### config.mk
export PLATFORM = asap7
export DESIGN_NAME = bcd_counter_display_flat
export DESIGN_NICKNAME = d
export VERILOG_FILES = /design/src/rtl/bcd_counter_display_if.sv /design/src/rtl/bcd_counter_display.sv /design/src/flat_wrapper.sv
export SDC_FILE = /design/constraint.sdc
export NUM_CORES = 1
export LEC_CHECK = 0
export ABC_AREA = 1
export BUFFER_PORTS_ARGS = -buffer_cell BUFx4_ASAP7_75t_R
export CAP_MARGIN = 20
export CORE_ASPECT_RATIO = 0.75
export CORE_MARGIN = 1.2
export CORE_UTILIZATION = 64
export CORNER = BC
export CTS_BUF_LIST = BUFx2_ASAP7_75t_R BUFx4_ASAP7_75t_R BUFx8_ASAP7_75t_R
export DETAILED_ROUTE_END_ITERATION = 16
export HOLD_SLACK_MARGIN = 10.0
export PLACE_DENSITY = 0.95
export RECOVER_POWER = 100
export REMOVE_ABC_BUFFERS = 1
export SYNTH_ARGS = -nofsm -noshare
export SYNTH_HDL_FRONTEND = slang
export SYNTH_SLANG_ARGS = --single-unit
### constraint.sdc
# times in ps, capacitances in fF
create_clock -name clk -period 392 [get_ports clk]
set_input_delay 78.4 -clock clk [delete_from_list [all_inputs] [get_ports clk]]
set_output_delay 78.4 -clock clk [all_outputs]
set_load 3 [all_outputs]
### src/rtl/bcd_counter_display_if.sv
// Board-side bundle for the BCD counter: control/load inputs in, count, wrap and display scan out.
// Master drives the controls; slave is the counter/display block.
interface bcd_counter_display_if #(
    parameter int NUM_DIGITS = 4
);
    logic                    en;
    logic                    up;
    logic                    load;
    logic [4*NUM_DIGITS-1:0] load_value;
    logic [4*NUM_DIGITS-1:0] count;
    logic                    wrap;
    logic [NUM_DIGITS-1:0]   ctrl;
    logic [7:0]              segment;

    modport master (
        output en, up, load, load_value,
        input  count, wrap, ctrl, segment
    );

    modport slave (
        input  en, up, load, load_value,
        output count, wrap, ctrl, segment
    );
endinterface

### src/rtl/bcd_counter_display.sv
// N-digit BCD up/down counter with multiplexed 7-segment scan; count, wrap and display are registered (1-cycle latency).
// No backpressure: prescalers free-run and every input is sampled on each clk edge.
module bcd_counter_display #(
    parameter int NUM_DIGITS       = 4,
    parameter int COUNT_DIV        = 1000,
    parameter int SCAN_DIV         = 2,
    parameter bit ANODE_ACTIVE_LOW = 1'b1,
    parameter bit SEG_ACTIVE_LOW   = 1'b0,
    parameter bit BLANK_LEADING    = 1'b1
) (
    input  logic clk,
    input  logic rst,
    bcd_counter_display_if.slave bus
);
    localparam int CW = (COUNT_DIV > 1) ? $clog2(COUNT_DIV) : 1;
    localparam int SW = (SCAN_DIV > 1) ? $clog2(SCAN_DIV) : 1;
    localparam int IW = (NUM_DIGITS > 1) ? $clog2(NUM_DIGITS) : 1;

    localparam logic [CW-1:0]         COUNT_LAST = CW'(COUNT_DIV - 1);
    localparam logic [SW-1:0]         SCAN_LAST  = SW'(SCAN_DIV - 1);
    localparam logic [IW-1:0]         IDX_LAST   = IW'(NUM_DIGITS - 1);
    localparam logic [NUM_DIGITS-1:0] CTRL_OFF   = {NUM_DIGITS{ANODE_ACTIVE_LOW}};
    localparam logic [7:0]            SEG_OFF    = {8{SEG_ACTIVE_LOW}};

    typedef logic [NUM_DIGITS-1:0][3:0] digits_t;

    digits_t               cnt_q;
    digits_t               cnt_step;
    digits_t               load_clamped;
    logic                  carry;
    logic                  wrap_q;
    logic [CW-1:0]         cpre_q;
    logic                  count_tick;
    logic [SW-1:0]         spre_q;
    logic                  scan_tick;
    logic [IW-1:0]         idx_q;
    logic [3:0]            digit;
    logic                  blank;
    logic [NUM_DIGITS-1:0] onehot;
    logic [NUM_DIGITS-1:0] ctrl_d;
    logic [NUM_DIGITS-1:0] ctrl_q;
    logic [7:0]            seg_d;
    logic [7:0]            seg_q;

    function automatic logic [7:0] seg_code(input logic [3:0] d);
        logic [7:0] s;
        case (d)
            4'd0:    s = 8'b1111_1100;
            4'd1:    s = 8'b0110_0000;
            4'd2:    s = 8'b1101_1010;
            4'd3:    s = 8'b1111_0010;
            4'd4:    s = 8'b0110_0110;
            4'd5:    s = 8'b1011_0110;
            4'd6:    s = 8'b1011_1110;
            4'd7:    s = 8'b1110_0000;
            4'd8:    s = 8'b1111_1110;
            4'd9:    s = 8'b1111_0110;
            default: s = 8'b0000_0000;
        endcase
        return s;
    endfunction

    assign count_tick = (cpre_q == COUNT_LAST);
    assign scan_tick  = (spre_q == SCAN_LAST);

    // Out-of-range load nibbles saturate at 9 so the counter never holds a non-BCD digit.
    always_comb begin
        load_clamped = bus.load_value;
        for (int k = 0; k < NUM_DIGITS; k++) begin
            if (load_clamped[k] > 4'd9) begin
                load_clamped[k] = 4'd9;
            end
        end
    end

    // Ripple increment/decrement; a carry surviving the top digit means the counter wrapped.
    always_comb begin
        cnt_step = cnt_q;
        carry    = 1'b1;
        for (int k = 0; k < NUM_DIGITS; k++) begin
            if (carry) begin
                if (bus.up) begin
                    if (cnt_q[k] == 4'd9) begin
                        cnt_step[k] = 4'd0;
                    end else begin
                        cnt_step[k] = cnt_q[k] + 4'd1;
                        carry       = 1'b0;
                    end
                end else begin
                    if (cnt_q[k] == 4'd0) begin
                        cnt_step[k] = 4'd9;
                    end else begin
                        cnt_step[k] = cnt_q[k] - 4'd1;
                        carry       = 1'b0;
                    end
                end
            end
        end
    end

    always_ff @(posedge clk) begin
        if (rst) begin
            cnt_q  <= '0;
            wrap_q <= 1'b0;
            cpre_q <= '0;
        end else begin
            wrap_q <= 1'b0;
            if (bus.load) begin
                cnt_q  <= load_clamped;
                cpre_q <= '0;
            end else begin
                cpre_q <= count_tick ? '0 : cpre_q + CW'(1);
                if (count_tick && bus.en) begin
                    cnt_q  <= cnt_step;
                    wrap_q <= carry;
                end
            end
        end
    end

    always_ff @(posedge clk) begin
        if (rst) begin
            spre_q <= '0;
            idx_q  <= '0;
        end else begin
            spre_q <= scan_tick ? '0 : spre_q + SW'(1);
            if (scan_tick) begin
                idx_q <= (idx_q == IDX_LAST) ? '0 : idx_q + IW'(1);
            end
        end
    end

    // A digit is blank when it and every digit above it are zero; the units digit always shows.
    always_comb begin
        digit = cnt_q[idx_q];
        blank = BLANK_LEADING && (idx_q != '0);
        for (int k = 0; k < NUM_DIGITS; k++) begin
            if ((k >= int'(idx_q)) && (cnt_q[k] != 4'd0)) begin
                blank = 1'b0;
            end
        end
    end

    // Units digit sits on the MSB of ctrl.
    always_comb begin
        onehot = '0;
        for (int k = 0; k < NUM_DIGITS; k++) begin
            onehot[NUM_DIGITS-1-k] = (idx_q == IW'(k));
        end
        ctrl_d = onehot ^ CTRL_OFF;
        seg_d  = (blank ? 8'h00 : seg_code(digit)) ^ SEG_OFF;
    end

    always_ff @(posedge clk) begin
        if (rst) begin
            ctrl_q <= CTRL_OFF;
            seg_q  <= SEG_OFF;
        end else begin
            ctrl_q <= ctrl_d;
            seg_q  <= seg_d;
        end
    end

    assign bus.count   = cnt_q;
    assign bus.wrap    = wrap_q;
    assign bus.ctrl    = ctrl_q;
    assign bus.segment = seg_q;
endmodule

### src/flat_wrapper.sv
// flat-port wrapper written by rule: the top's interface ports become plain ports
module bcd_counter_display_flat 
#(
    parameter int NUM_DIGITS       = 4,
    parameter int COUNT_DIV        = 1000,
    parameter int SCAN_DIV         = 2,
    parameter bit ANODE_ACTIVE_LOW = 1'b1,
    parameter bit SEG_ACTIVE_LOW   = 1'b0,
    parameter bit BLANK_LEADING    = 1'b1
)
  (clk, rst, bus_en, bus_up, bus_load, bus_load_value, bus_count, bus_wrap, bus_ctrl, bus_segment);
  bcd_counter_display_if #(.NUM_DIGITS(NUM_DIGITS)) bus_i ();
  input  logic clk;
  input  logic rst;
  input wire logic [$bits(bus_i.en)-1:0] bus_en;
  input wire logic [$bits(bus_i.up)-1:0] bus_up;
  input wire logic [$bits(bus_i.load)-1:0] bus_load;
  input wire logic [$bits(bus_i.load_value)-1:0] bus_load_value;
  output wire logic [$bits(bus_i.count)-1:0] bus_count;
  output wire logic [$bits(bus_i.wrap)-1:0] bus_wrap;
  output wire logic [$bits(bus_i.ctrl)-1:0] bus_ctrl;
  output wire logic [$bits(bus_i.segment)-1:0] bus_segment;
  assign bus_i.en = bus_en;
  assign bus_i.up = bus_up;
  assign bus_i.load = bus_load;
  assign bus_i.load_value = bus_load_value;
  assign bus_count = bus_i.count;
  assign bus_wrap = bus_i.wrap;
  assign bus_ctrl = bus_i.ctrl;
  assign bus_segment = bus_i.segment;
  bcd_counter_display #(.NUM_DIGITS(NUM_DIGITS), .COUNT_DIV(COUNT_DIV), .SCAN_DIV(SCAN_DIV), .ANODE_ACTIVE_LOW(ANODE_ACTIVE_LOW), .SEG_ACTIVE_LOW(SEG_ACTIVE_LOW), .BLANK_LEADING(BLANK_LEADING)) u_core (.clk(clk), .rst(rst), .bus(bus_i));
endmodule
==> results.sh, run 1 <==
export IMPL_status="finished clean"
export IMPL_seq_power_share_pct=42.7
export IMPL_htreeDepth=2
export IMPL_hold_path_end="u_core.cpre_q[7]$_SDFF_PP0_"
export IMPL_power_total_uw=428.0
export IMPL_ys_seq_elements=41
export IMPL_synth_comb_area_leader="simple AND/OR/NAND/NOR gates"
export IMPL_hold_viol_final=0
export IMPL_grtUsageTotal_pct=8.841
export IMPL_power_density_nw_per_um2=8286
export IMPL_dr_pass1_iters=4
export IMPL_avgViaCountPerCell=6.817
export IMPL_fin_crit_ps=280.2
export IMPL_overflow=0
export IMPL_rr_worst_depth=8
export IMPL_relSlewSlack_pct=64.27
export IMPL_vias=3320
export IMPL_avgSynthCellArea_um2=0.1186
export IMPL_layoutNonFillerInstCount=487
export IMPL_hp_class="flip-flop to flip-flop"
export IMPL_synth_xor_area_share_pct=2.059
export IMPL_final_cell_mix="57 x NAND2x1, 54 x INVx1, 46 x NOR2x1, 46 x BUFx4, 41 x DFFHQNx1"
export IMPL_syn_to_final_growth_pct=10.51
export IMPL_rrSetupSlack_ps=151
export IMPL_cp_required_ps=423
export IMPL_grt_setup_unrepaired="false"
export IMPL_routed_wl_um=858
export IMPL_synth_adder_area_share_pct=0
export IMPL_finalCritPeriodShare_pct=71.49
export IMPL_mostFrequentLayoutCell="NAND2x1"
export IMPL_wl_per_cell_um=1.762
export IMPL_io_buffer_count=48
export IMPL_p_int_uw=266.0
export IMPL_holdPathStages=1
export IMPL_cts_resized_gates=0
export IMPL_drtAntennaViolNets=0
export IMPL_syn_inst=394
export IMPL_path_clk_slew_ps=28
export IMPL_post_route_cell_area_um2=51.66
export IMPL_cp_max_fo=15
export IMPL_cts_made_buffers=5
export IMPL_die_y_um=9.801
export IMPL_place_gp_congestion=0.5716
export IMPL_power_frac_comb_pct=36.5
export IMPL_max_clock_path_buffers=2
export IMPL_cp_arrival_ps=311
export IMPL_syn_area_um2=46.74
export IMPL_fin_nets=455
export IMPL_worst_setup_path_start_kind="primary input"
export IMPL_placed_cell_area_um2=51.58
export IMPL_endpoint_kind="flip-flop"
export IMPL_fmax_ghz=3.568
export IMPL_leakagePower_nw=30.93
export IMPL_r2r_end="u_core.bus.count[1]$_SDFFE_PP0P_"
export IMPL_ys_types=36
export IMPL_synthSimpleGateAreaFrac_pct=33.91
export IMPL_synth_compound_area_share_pct=27.73
export IMPL_coreArea_um2=68.61
export IMPL_grt_pass1_wl_um=1413
export IMPL_maxCapViolCount=0
export IMPL_clock_skew_final_ps=4.122
export IMPL_grt_max_degree=19
export IMPL_tritoncts="done"
export IMPL_hp_start="u_core.cpre_q[7]$_SDFF_PP0_"
export IMPL_drt_iter0_drc=78
export IMPL_tightest_slew_ps=114.3
export IMPL_cts_hold_buf=0
export IMPL_worstSkewPairLatency_ps=41
export IMPL_synth_seq_area_share_pct=25.58
export IMPL_place_hpwl_um=712.7
export IMPL_grt_pass1_vias=3081
export IMPL_drive_above_1_share_pct=25.75
export IMPL_p_switching_uw=162.0
export IMPL_finalSetupTns_ps=0
export IMPL_ys_warn_count=1
export IMPL_cts_root_buffer="BUFx2"
export IMPL_p_clk_share_pct=20.8
export IMPL_slew_violations=0
export IMPL_pin_count=50
export IMPL_holdWs_ps=38.23
export IMPL_fp_dieArea_um2=120.2
export IMPL_place_inst=479
export IMPL_clock_sinks=41
export IMPL_n_antenna_cell=0
export IMPL_drc=0
export IMPL_cts_setup_buffers=0
export IMPL_start_util_pct=68.13
export IMPL_swShare_pct=37.85
export IMPL_die_w_um=12.27
export IMPL_rows=26
export IMPL_r2r_start="u_core.cpre_q[0]$_SDFF_PP0_"
export IMPL_path_class="primary input to flip-flop"
export IMPL_finalSetupViolations=0
export IMPL_irDropWorstVdd_mv=3.125
==> kinds of logic (layout without fill, tap and decap cells) <==
family / after synthesis / after routing
XOR/XNOR: 6 / 6
other: 1 / 1
AO/OA/AOI/OAI: 112 / 112
AND/OR/NAND/NOR: 158 / 158
buffers and inverters: 76 / 117
flip-flops: 41 / 41
==> area by class of cell <==
class	instances	area, um^2
multi-input combinational	276	29.60
fill	373	16.96
sequential	41	11.96
timing repair buffer	49	4.928
inverter	60	2.916
tap	52	1.516
clock buffer	6	0.5395
clock inverter	2	0.1604
tie	1	0.04374
==> critical path, stage by stage <==
cell,delay (ps)
BUFx2,29
INVx1,56
NAND2x1,58
INVx1,47
AO21x1,28
NOR2x1,8
==> flip-flops by register name, indices dropped and copies added, names as in the netlist <==
register,cells
u_core.bus.wrap,1
u_core.cpre_q,10
u_core.bus.count,16
u_core.idx_q,2
u_core.bus.ctrl,4
u_core.scan_tick,1
u_core.bus.segment,7
==> synthesized netlist by cell type <==
master / instances / area, um^2
BUFx6f: 3 / 0.4374
AO21x2: 1 / 0.1021
INVx1: 35 / 1.531
NAND3x1: 6 / 0.9623
NAND2x2: 10 / 1.458
AOI21x1: 37 / 4.316
BUFx3: 6 / 0.5249
NOR2x2: 9 / 1.312
TIELOx1: 1 / 0.04374
AOI22x1: 5 / 0.7290
INVx5: 1 / 0.1021
INVx6: 1 / 0.1166
NAND3x2: 2 / 0.5832
OAI21x1: 32 / 3.732
AOI211x1: 6 / 1.050
AO32x1: 1 / 0.1166
AO22x1: 2 / 0.2624
DFFHQNx1: 41 / 11.96
OR4x1: 3 / 0.3062
INVx4: 2 / 0.1750
OR2x2: 3 / 0.2624
AND3x1: 12 / 1.050
INVx2: 15 / 0.8748
NOR2x1: 45 / 3.937
OAI22x1: 1 / 0.1458
BUFx2: 6 / 0.4374
INVx3: 5 / 0.3645
BUFx12f: 1 / 0.2624
XOR2x2: 6 / 0.9623
OR5x1: 1 / 0.1166
NAND2x1: 55 / 4.811
OA211x2: 1 / 0.1166
OA21x2: 8 / 0.8165
INVx8: 1 / 0.1458
AO21x1: 18 / 1.575
AND2x2: 12 / 1.050
==> per-layer routing <==
| metal | global-route usage, % | routed length (um) | share of wire, % | up-vias |
|---|---|---|---|---|
| M1 | - | - | - | 1339 |
| M7 | 0 | 0 | 0 | - |
| M6 | 0 | 0 | 0 | 0 |
| M3 | 17.41 | 411 | 48 | 209 |
| M5 | 1.769 | 20 | 2.3 | 0 |
| M2 | 20.96 | 323 | 38 | 1738 |
| M4 | 2.558 | 102 | 12 | 34 |
==> per-stage QoR <==
stage / utilization, % / setup slack, ps
after floorplan: - / 149.0
after global placement: 75.18 / 129.1
after detailed placement: 75.18 / 125.6
after CTS: 76.20 / 158.0
after global routing: 75.29 / 106.7
final: 75.29 / 111.8
==> power by group through the flow <==
stage                     logic, mW  registers [mW]  clock network, mW
final                         0.156           0.183             0.0891
after global routing          0.163           0.184             0.0923
after CTS                     0.158           0.184             0.0887
after detailed placement      0.158           0.190                  0
after global placement        0.156           0.190                  0
after floorplan               0.119           0.189                  0
==> worst max-delay path by stage <==
stage	startpoint	to	slack (ps)	depth (start not counted)
floorplan	bus_load	u_core.bus.count[7]$_SDFFE_PP0P_	149	4
global placement	bus_load	u_core.bus.count[2]$_SDFFE_PP0P_	129	6
detailed placement	bus_load	u_core.bus.count[2]$_SDFFE_PP0P_	126	6
CTS	u_core.bus.count[15]$_SDFFE_PP0P_	bus_count[15]	158	2
global route	bus_load	u_core.bus.count[2]$_SDFFE_PP0P_	107	6
finish	bus_load	u_core.bus.count[1]$_SDFFE_PP0P_	112	6
Power figures use the tool's default switching activity.
==> run 2, diff against run 1 <==
--- a/config.mk
+++ b/config.mk
@@ -10,7 +10,7 @@
 export CAP_MARGIN = 20
 export CORE_ASPECT_RATIO = 0.75
 export CORE_MARGIN = 1.2
-export CORE_UTILIZATION = 64
+export CORE_UTILIZATION = 60
 export CORNER = BC
 export CTS_BUF_LIST = BUFx2_ASAP7_75t_R BUFx4_ASAP7_75t_R BUFx8_ASAP7_75t_R
 export DETAILED_ROUTE_END_ITERATION = 16
==> constraint.sdc (replaced) <==
# times in ps, capacitances in fF
create_clock -name clk -period 270 [get_ports clk]
set_input_delay 54 -clock clk [delete_from_list [all_inputs] [get_ports clk]]
set_output_delay 54 -clock clk [all_outputs]
set_load 3 [all_outputs]
==> run 2 against run 1 <==
Register-to-register slack got worse by 120 ps. Cell count is 0.82% higher. Sequential power grew 44%. Total power is 44% higher. Clock skew fell by 0.60 ps. Non-clock buffer count up 2.
==> results.sh, run 2 (synthesis gave the netlist of run 1 again) <==
export IMPL_die_y_um=10.04
export IMPL_dp_slack_ps=34.74
export IMPL_die_w_um=12.59
export IMPL_largest_reg_flops=16
export IMPL_clock_skew_final_ps=3.518
export IMPL_max_clock_path_buffers=2
export IMPL_htreeDepth=2
export IMPL_dr_pass1_iters=4
export IMPL_fp_dieArea_um2=126.5
export IMPL_worst_setup_path_start_kind="flip-flop"
export IMPL_layoutNonFillerInstCount=491
export IMPL_cts_hold_buf=0
export IMPL_hp_class="primary input to flip-flop"
export IMPL_start_util_pct=63.50
export IMPL_vias=3330
export IMPL_status="finished clean"
export IMPL_fin_nets=457
export IMPL_drc=0
export IMPL_wl_per_cell_um=1.760
export IMPL_drtAntennaViolNets=0
export IMPL_r2r_start="u_core.bus.count[6]$_SDFFE_PP0P_"
export IMPL_fmax_ghz=4.210
export IMPL_place_gp_congestion=0.5681
export IMPL_finalSetupViolations=0
export IMPL_utilization_pct=70.17
export IMPL_grt_pass1_vias=3127
export IMPL_power_density_nw_per_um2=11970
export IMPL_final_cell_mix="58 x NAND2x1, 55 x INVx1, 48 x BUFx4"
export IMPL_cts_resized_gates=0
export IMPL_leakagePower_nw=30.93
export IMPL_pin_count=50
export IMPL_finalSetupTns_ps=0
export IMPL_path_clk_slew_ps=29
export IMPL_cts_made_buffers=5
export IMPL_cp_max_fo=7
export IMPL_overflow=0
export IMPL_grt_max_degree=19
export IMPL_routed_wl_um=864
export IMPL_relSlewSlack_pct=75.12
export IMPL_cp_arrival_ps=267
export IMPL_power_total_uw=618.3
export IMPL_avgViaCountPerCell=6.782
export IMPL_grt_pass1_wl_um=1438
export IMPL_path_class="flip-flop to flip-flop"
export IMPL_io_buffer_count=48
export IMPL_place_hpwl_um=718.7
export IMPL_n_antenna_cell=0
export IMPL_cp_startpoint="u_core.bus.count[6]$_SDFFE_PP0P_"
export IMPL_tightest_slew_ps=79.62
export IMPL_grtUsageTotal_pct=8.608
export IMPL_hold_viol_final=0
export IMPL_grt_setup_unrepaired="false"
export IMPL_drive_above_1_share_pct=25.17
export IMPL_slew_violations=0
export IMPL_maxCapViolCount=0
export IMPL_hp_start="bus_load_value[1]"
export IMPL_worstSkewPairLatency_ps=40
export IMPL_fin_crit_ps=237.6
export IMPL_cp_required_ps=299
export IMPL_cts_root_buffer="BUFx2"
export IMPL_cts_setup_buffers=0
export IMPL_mostFrequentLayoutCell="NAND2x1"
export IMPL_place_inst=483
export IMPL_drt_iter0_drc=63
export IMPL_rows=27
export IMPL_fin_ws_ps=32.45
export IMPL_irDropWorstVdd_mv=4.617
export IMPL_clock_sinks=41
export IMPL_coreArea_um2=73.61
export IMPL_finalCritPeriodShare_pct=87.98
export IMPL_post_route_cell_area_um2=51.66
export IMPL_tritoncts="done"
export IMPL_placed_cell_area_um2=51.82
export IMPL_endpoint_kind="flip-flop"
export IMPL_syn_to_final_growth_pct=10.51
export IMPL_holdWs_ps=33.43
==> run 2: routing by layer <==
| metal | share of wire, % | vias up | wire length (um) | GRT usage (%) |
|---|---|---|---|---|
| M7 | 0 | - | 0 | 0 |
| M6 | 0 | 0 | 0 | 0 |
| M5 | 3.0 | 0 | 26 | 2.191 |
| M4 | 12 | 27 | 103 | 2.928 |
| M3 | 48 | 201 | 412 | 17.07 |
| M2 | 37 | 1758 | 322 | 19.44 |
| M1 | - | 1344 | - | - |
==> run 2: area by class of cell <==
class / count / area [um^2]
inverter: 60 / 2.887
tap: 54 / 1.575
sequential: 41 / 11.96
multi-input combinational: 276 / 29.35
clock buffer: 7 / 0.6124
timing repair buffer: 51 / 5.161
fill: 402 / 21.96
clock inverter: 1 / 0.07290
tie: 1 / 0.04374
==> run 2: path summary, 6_finish.rpt <==
kind	end	slack, ps	depth (start not counted)
worst max-delay path	u_core.bus.count[9]$_SDFFE_PP0P_	32	9
worst min-delay path	u_core.bus.count[1]$_SDFFE_PP0P_	33	3
worst max register to register	u_core.bus.count[9]$_SDFFE_PP0P_	32	9
worst min register to register	u_core.cpre_q[7]$_SDFF_PP0_	37	1
==> run 2: power breakdown <==
part / switching [mW] / internal [mW]
logic: 0.135 / 0.0924
clock network: 0.0778 / 0.0485
registers: 0.0171 / 0.247
total: 0.230 / 0.388
==> run 2: worst max-delay path: stages (launching register included) <==
cell and delay [ps]:
DFFHQNx1 57, INVx1 38, NOR2x1 15, AOI21x1 19, NOR2x1 12, NAND2x1 15, OAI21x1 22, INVx1 25
NAND2x1 12, AOI21x1 9
==> run 3, diff against run 2 <==
--- a/config.mk
+++ b/config.mk
@@ -5,17 +5,16 @@
 export SDC_FILE = /design/constraint.sdc
 export NUM_CORES = 1
 export LEC_CHECK = 0
-export ABC_AREA = 1
 export BUFFER_PORTS_ARGS = -buffer_cell BUFx4_ASAP7_75t_R
 export CAP_MARGIN = 20
 export CORE_ASPECT_RATIO = 0.75
 export CORE_MARGIN = 1.2
-export CORE_UTILIZATION = 60
+export CORE_UTILIZATION = 45
 export CORNER = BC
 export CTS_BUF_LIST = BUFx2_ASAP7_75t_R BUFx4_ASAP7_75t_R BUFx8_ASAP7_75t_R
 export DETAILED_ROUTE_END_ITERATION = 16
 export HOLD_SLACK_MARGIN = 10.0
-export PLACE_DENSITY = 0.95
+export PLACE_DENSITY = 0.78
 export RECOVER_POWER = 100
 export REMOVE_ABC_BUFFERS = 1
 export SYNTH_ARGS = -nofsm -noshare
==> run 3 against run 2 <==
Total power is 1.2% lower. Synthesized cell count is 8.9% lower. Critical endpoint is now u_core.bus.count[14]$_SDFFE_PP0P_. Clock power is 3% lower.
==> results.sh, run 3 <==
export IMPL_placed_cell_area_um2=47.65
export IMPL_coreArea_um2=90.10
export IMPL_grt_pass1_vias=3105
export IMPL_slew_violations=0
export IMPL_ys_seq_elements=41
export IMPL_fin_nets=419
export IMPL_rrSetupSlack_ps=27
export IMPL_grt_max_degree=25
export IMPL_leakagePower_nw=31.29
export IMPL_path_clk_slew_ps=18
export IMPL_synth_xor_area_share_pct=3.792
export IMPL_hp_class="primary input to flip-flop"
export IMPL_synth_comb_area_leader="simple AND/OR/NAND/NOR gates"
export IMPL_syn_inst=359
export IMPL_cts_resized_gates=0
export IMPL_synthSimpleGateAreaFrac_pct=31.89
export IMPL_fillers=495
export IMPL_vias=3356
export IMPL_holdWs_ps=34.28
export IMPL_fin_crit_ps=242.8
export IMPL_finalSetupViolations=0
export IMPL_n_antenna_cell=0
export IMPL_relSlewSlack_pct=76.43
export IMPL_seq_power_share_pct=43.6
export IMPL_drc=0
export IMPL_p_int_uw=413.5
export IMPL_finalCritPeriodShare_pct=89.91
export IMPL_synth_most_common_cell="DFFHQNx1"
export IMPL_avgViaCountPerCell=7.328
export IMPL_max_clock_path_buffers=2
export IMPL_swShare_pct=32.33
export IMPL_m3_wirelength_um=404
export IMPL_drive_above_1_share_pct=37.44
export IMPL_grtUsageTotal_pct=7.229
export IMPL_tritoncts="done"
export IMPL_path_class="flip-flop to flip-flop"
export IMPL_final_cell_mix="52 x BUFx4, 41 x DFFHQNx1, 38 x INVx1"
export IMPL_wl_m4_um=85
export IMPL_path_cells="OR3x1 > OR4x1 > NOR2x2 > AND4x1 > OR3x4 > OA211x2"
export IMPL_wl_per_cell_um=1.876
export IMPL_grt_pass1_wl_um=1393
export IMPL_post_route_cell_area_um2=47.87
export IMPL_syn_area_um2=42.30
export IMPL_cts_hold_buf=0
export IMPL_mostFrequentLayoutCell="BUFx4"
export IMPL_finalSetupTns_ps=0
export IMPL_worstSkewPairLatency_ps=42
export IMPL_ys_flop_type="DFFHQNx1"
export IMPL_dr_pass1_iters=4
export IMPL_synth_compound_area_share_pct=26.16
export IMPL_utilization_pct=53.12
export IMPL_fp_dieArea_um2=146.8
export IMPL_synth_largest_area_cell="DFFHQNx1"
export IMPL_wl_m2_um=341
export IMPL_maxCapViolCount=0
export IMPL_syn_to_final_growth_pct=13.17
export IMPL_fmax_ghz=4.119
export IMPL_yosys_area_top_type_share_pct=28.27
export IMPL_path_delay_family="simple AND/OR/NAND/NOR gates"
export IMPL_cts_root_buffer="BUFx4"
export IMPL_htreeDepth=2
export IMPL_hold_viol_final=0
export IMPL_clock_sinks=41
export IMPL_clock_skew_final_ps=2.494
export IMPL_io_buffer_count=48
export IMPL_synth_seq_area_share_pct=28.27
export IMPL_worst_setup_path_start_kind="flip-flop"
export IMPL_ys_types=40
export IMPL_largest_reg_flops=16
export IMPL_cp_max_fo=9
export IMPL_overflow=0
export IMPL_avgSynthCellArea_um2=0.1178
export IMPL_cts_made_buffers=5
export IMPL_cp_arrival_ps=278
export IMPL_power_density_nw_per_um2=12770
export IMPL_ys_warn_count=1
export IMPL_routed_wl_um=859
export IMPL_cp_required_ps=305
export IMPL_power_frac_comb_pct=36.4
export IMPL_start_util_pct=46.94
export IMPL_slowest_delay_ps=48
export IMPL_drt_iter0_drc=72
export IMPL_cpMaxStageDelayCell="DFFHQNx1"
export IMPL_grt_setup_unrepaired="false"
export IMPL_synthTopCellsByCount="41 x DFFHQNx1, 34 x INVx1, 26 x OA211x2, 26 x OR3x1, 25 x AO21x1"
export IMPL_drtAntennaViolNets=0
export IMPL_p_switching_uw=197.6
export IMPL_status="finished clean"
export IMPL_p_clk_share_pct=19.9
export IMPL_rows=30
export IMPL_synth_adder_area_share_pct=0
export IMPL_place_hpwl_um=652.3
export IMPL_endpoint_kind="flip-flop"
export IMPL_place_gp_congestion=0.5937
export IMPL_critPathBufInv=0
export IMPL_cts_setup_buffers=0
export IMPL_irDropWorstVdd_mv=5.263
export IMPL_async_reset_ff_share_pct=0
export IMPL_die_y_um=10.80
export IMPL_pin_count=50
export IMPL_ys_top_cells_by_area="DFFHQNx1 28%, OA211x2 7.2%, OR3x1 5.4%"
export IMPL_die_w_um=13.59
export IMPL_tightest_slew_ps=75.42
## run 3: cell types whose count changed in the layout (fill, tap and decap cells not counted), moves of 17 or more
cell / previous run / this run
NAND2x1: 58 / 22
AOI21x1: 37 / 6
NOR2x1: 47 / 17
OR3x1: 0 / 27
OA211x2: 1 / 26
OAI21x1: 32 / 11
INVx1: 55 / 38
## run 3: path summary, 6_finish.rpt
| path | startpoint | end | cells past startpoint |
|---|---|---|---|
| worst max-delay path | u_core.cpre_q[0]$_SDFF_PP0_ | u_core.bus.count[14]$_SDFFE_PP0P_ | 6 |
| worst min register to register | u_core.cpre_q[0]$_SDFF_PP0_ | u_core.cpre_q[0]$_SDFF_PP0_ | 1 |
| worst min-delay path | bus_load_value[7] | u_core.bus.count[7]$_SDFFE_PP0P_ | 2 |
| worst max register to register | u_core.cpre_q[0]$_SDFF_PP0_ | u_core.bus.count[14]$_SDFFE_PP0P_ | 6 |
## run 3: cells by family after synthesis
kind of cell,Yosys count
flip-flops,41
other,1
AND/OR/NAND/NOR,140
buffers and inverters,67
AO/OA/AOI/OAI,100
XOR/XNOR,10
## run 3: per-stage QoR
stage	worst slack, ps	cells	power [mW]
2_1_floorplan	41.56	331	0.4352
3_3_place_gp	25.16	451	0.4971
3_5_place_dp	21.78	451	0.4992
4_1_cts	39.27	458	0.6162
5_1_grt	21.83	458	0.6295
6_report	27.23	458	0.6111
## run 3: metal layers
layer | up-vias | share of wire, % | GRT usage, %
M2 | 1778 | 40 | 16.62
M4 | 32 | 9.9 | 2.413
M6 | 0 | 0 | 0
M7 | - | 0 | 0
M3 | 204 | 47 | 14.07
M1 | 1342 | - | -
M5 | 0 | 3.1 | 1.987
## run 3: final cells by class
class | count | area, um^2 | share of cell area (%)
multi-input cells | 250 | 25.94 | 54.19
flip-flops and latches | 41 | 11.96 | 24.98
repair buffers | 60 | 5.817 | 12.15
well taps | 60 | 1.750 | 3.655
inverters | 39 | 1.720 | 3.594
clock buffers | 5 | 0.5103 | 1.066
clock inverters | 2 | 0.1312 | 0.2741
tie cells | 1 | 0.04374 | 0.09138
## run 3: power groups by stage
stage	clock network, mW	logic [mW]	registers (mW)
floorplan	0	0.153	0.282
global route	0.130	0.232	0.268
global placement	0	0.222	0.275
detailed placement	0	0.223	0.276
finish	0.122	0.222	0.267
CTS	0.125	0.224	0.268
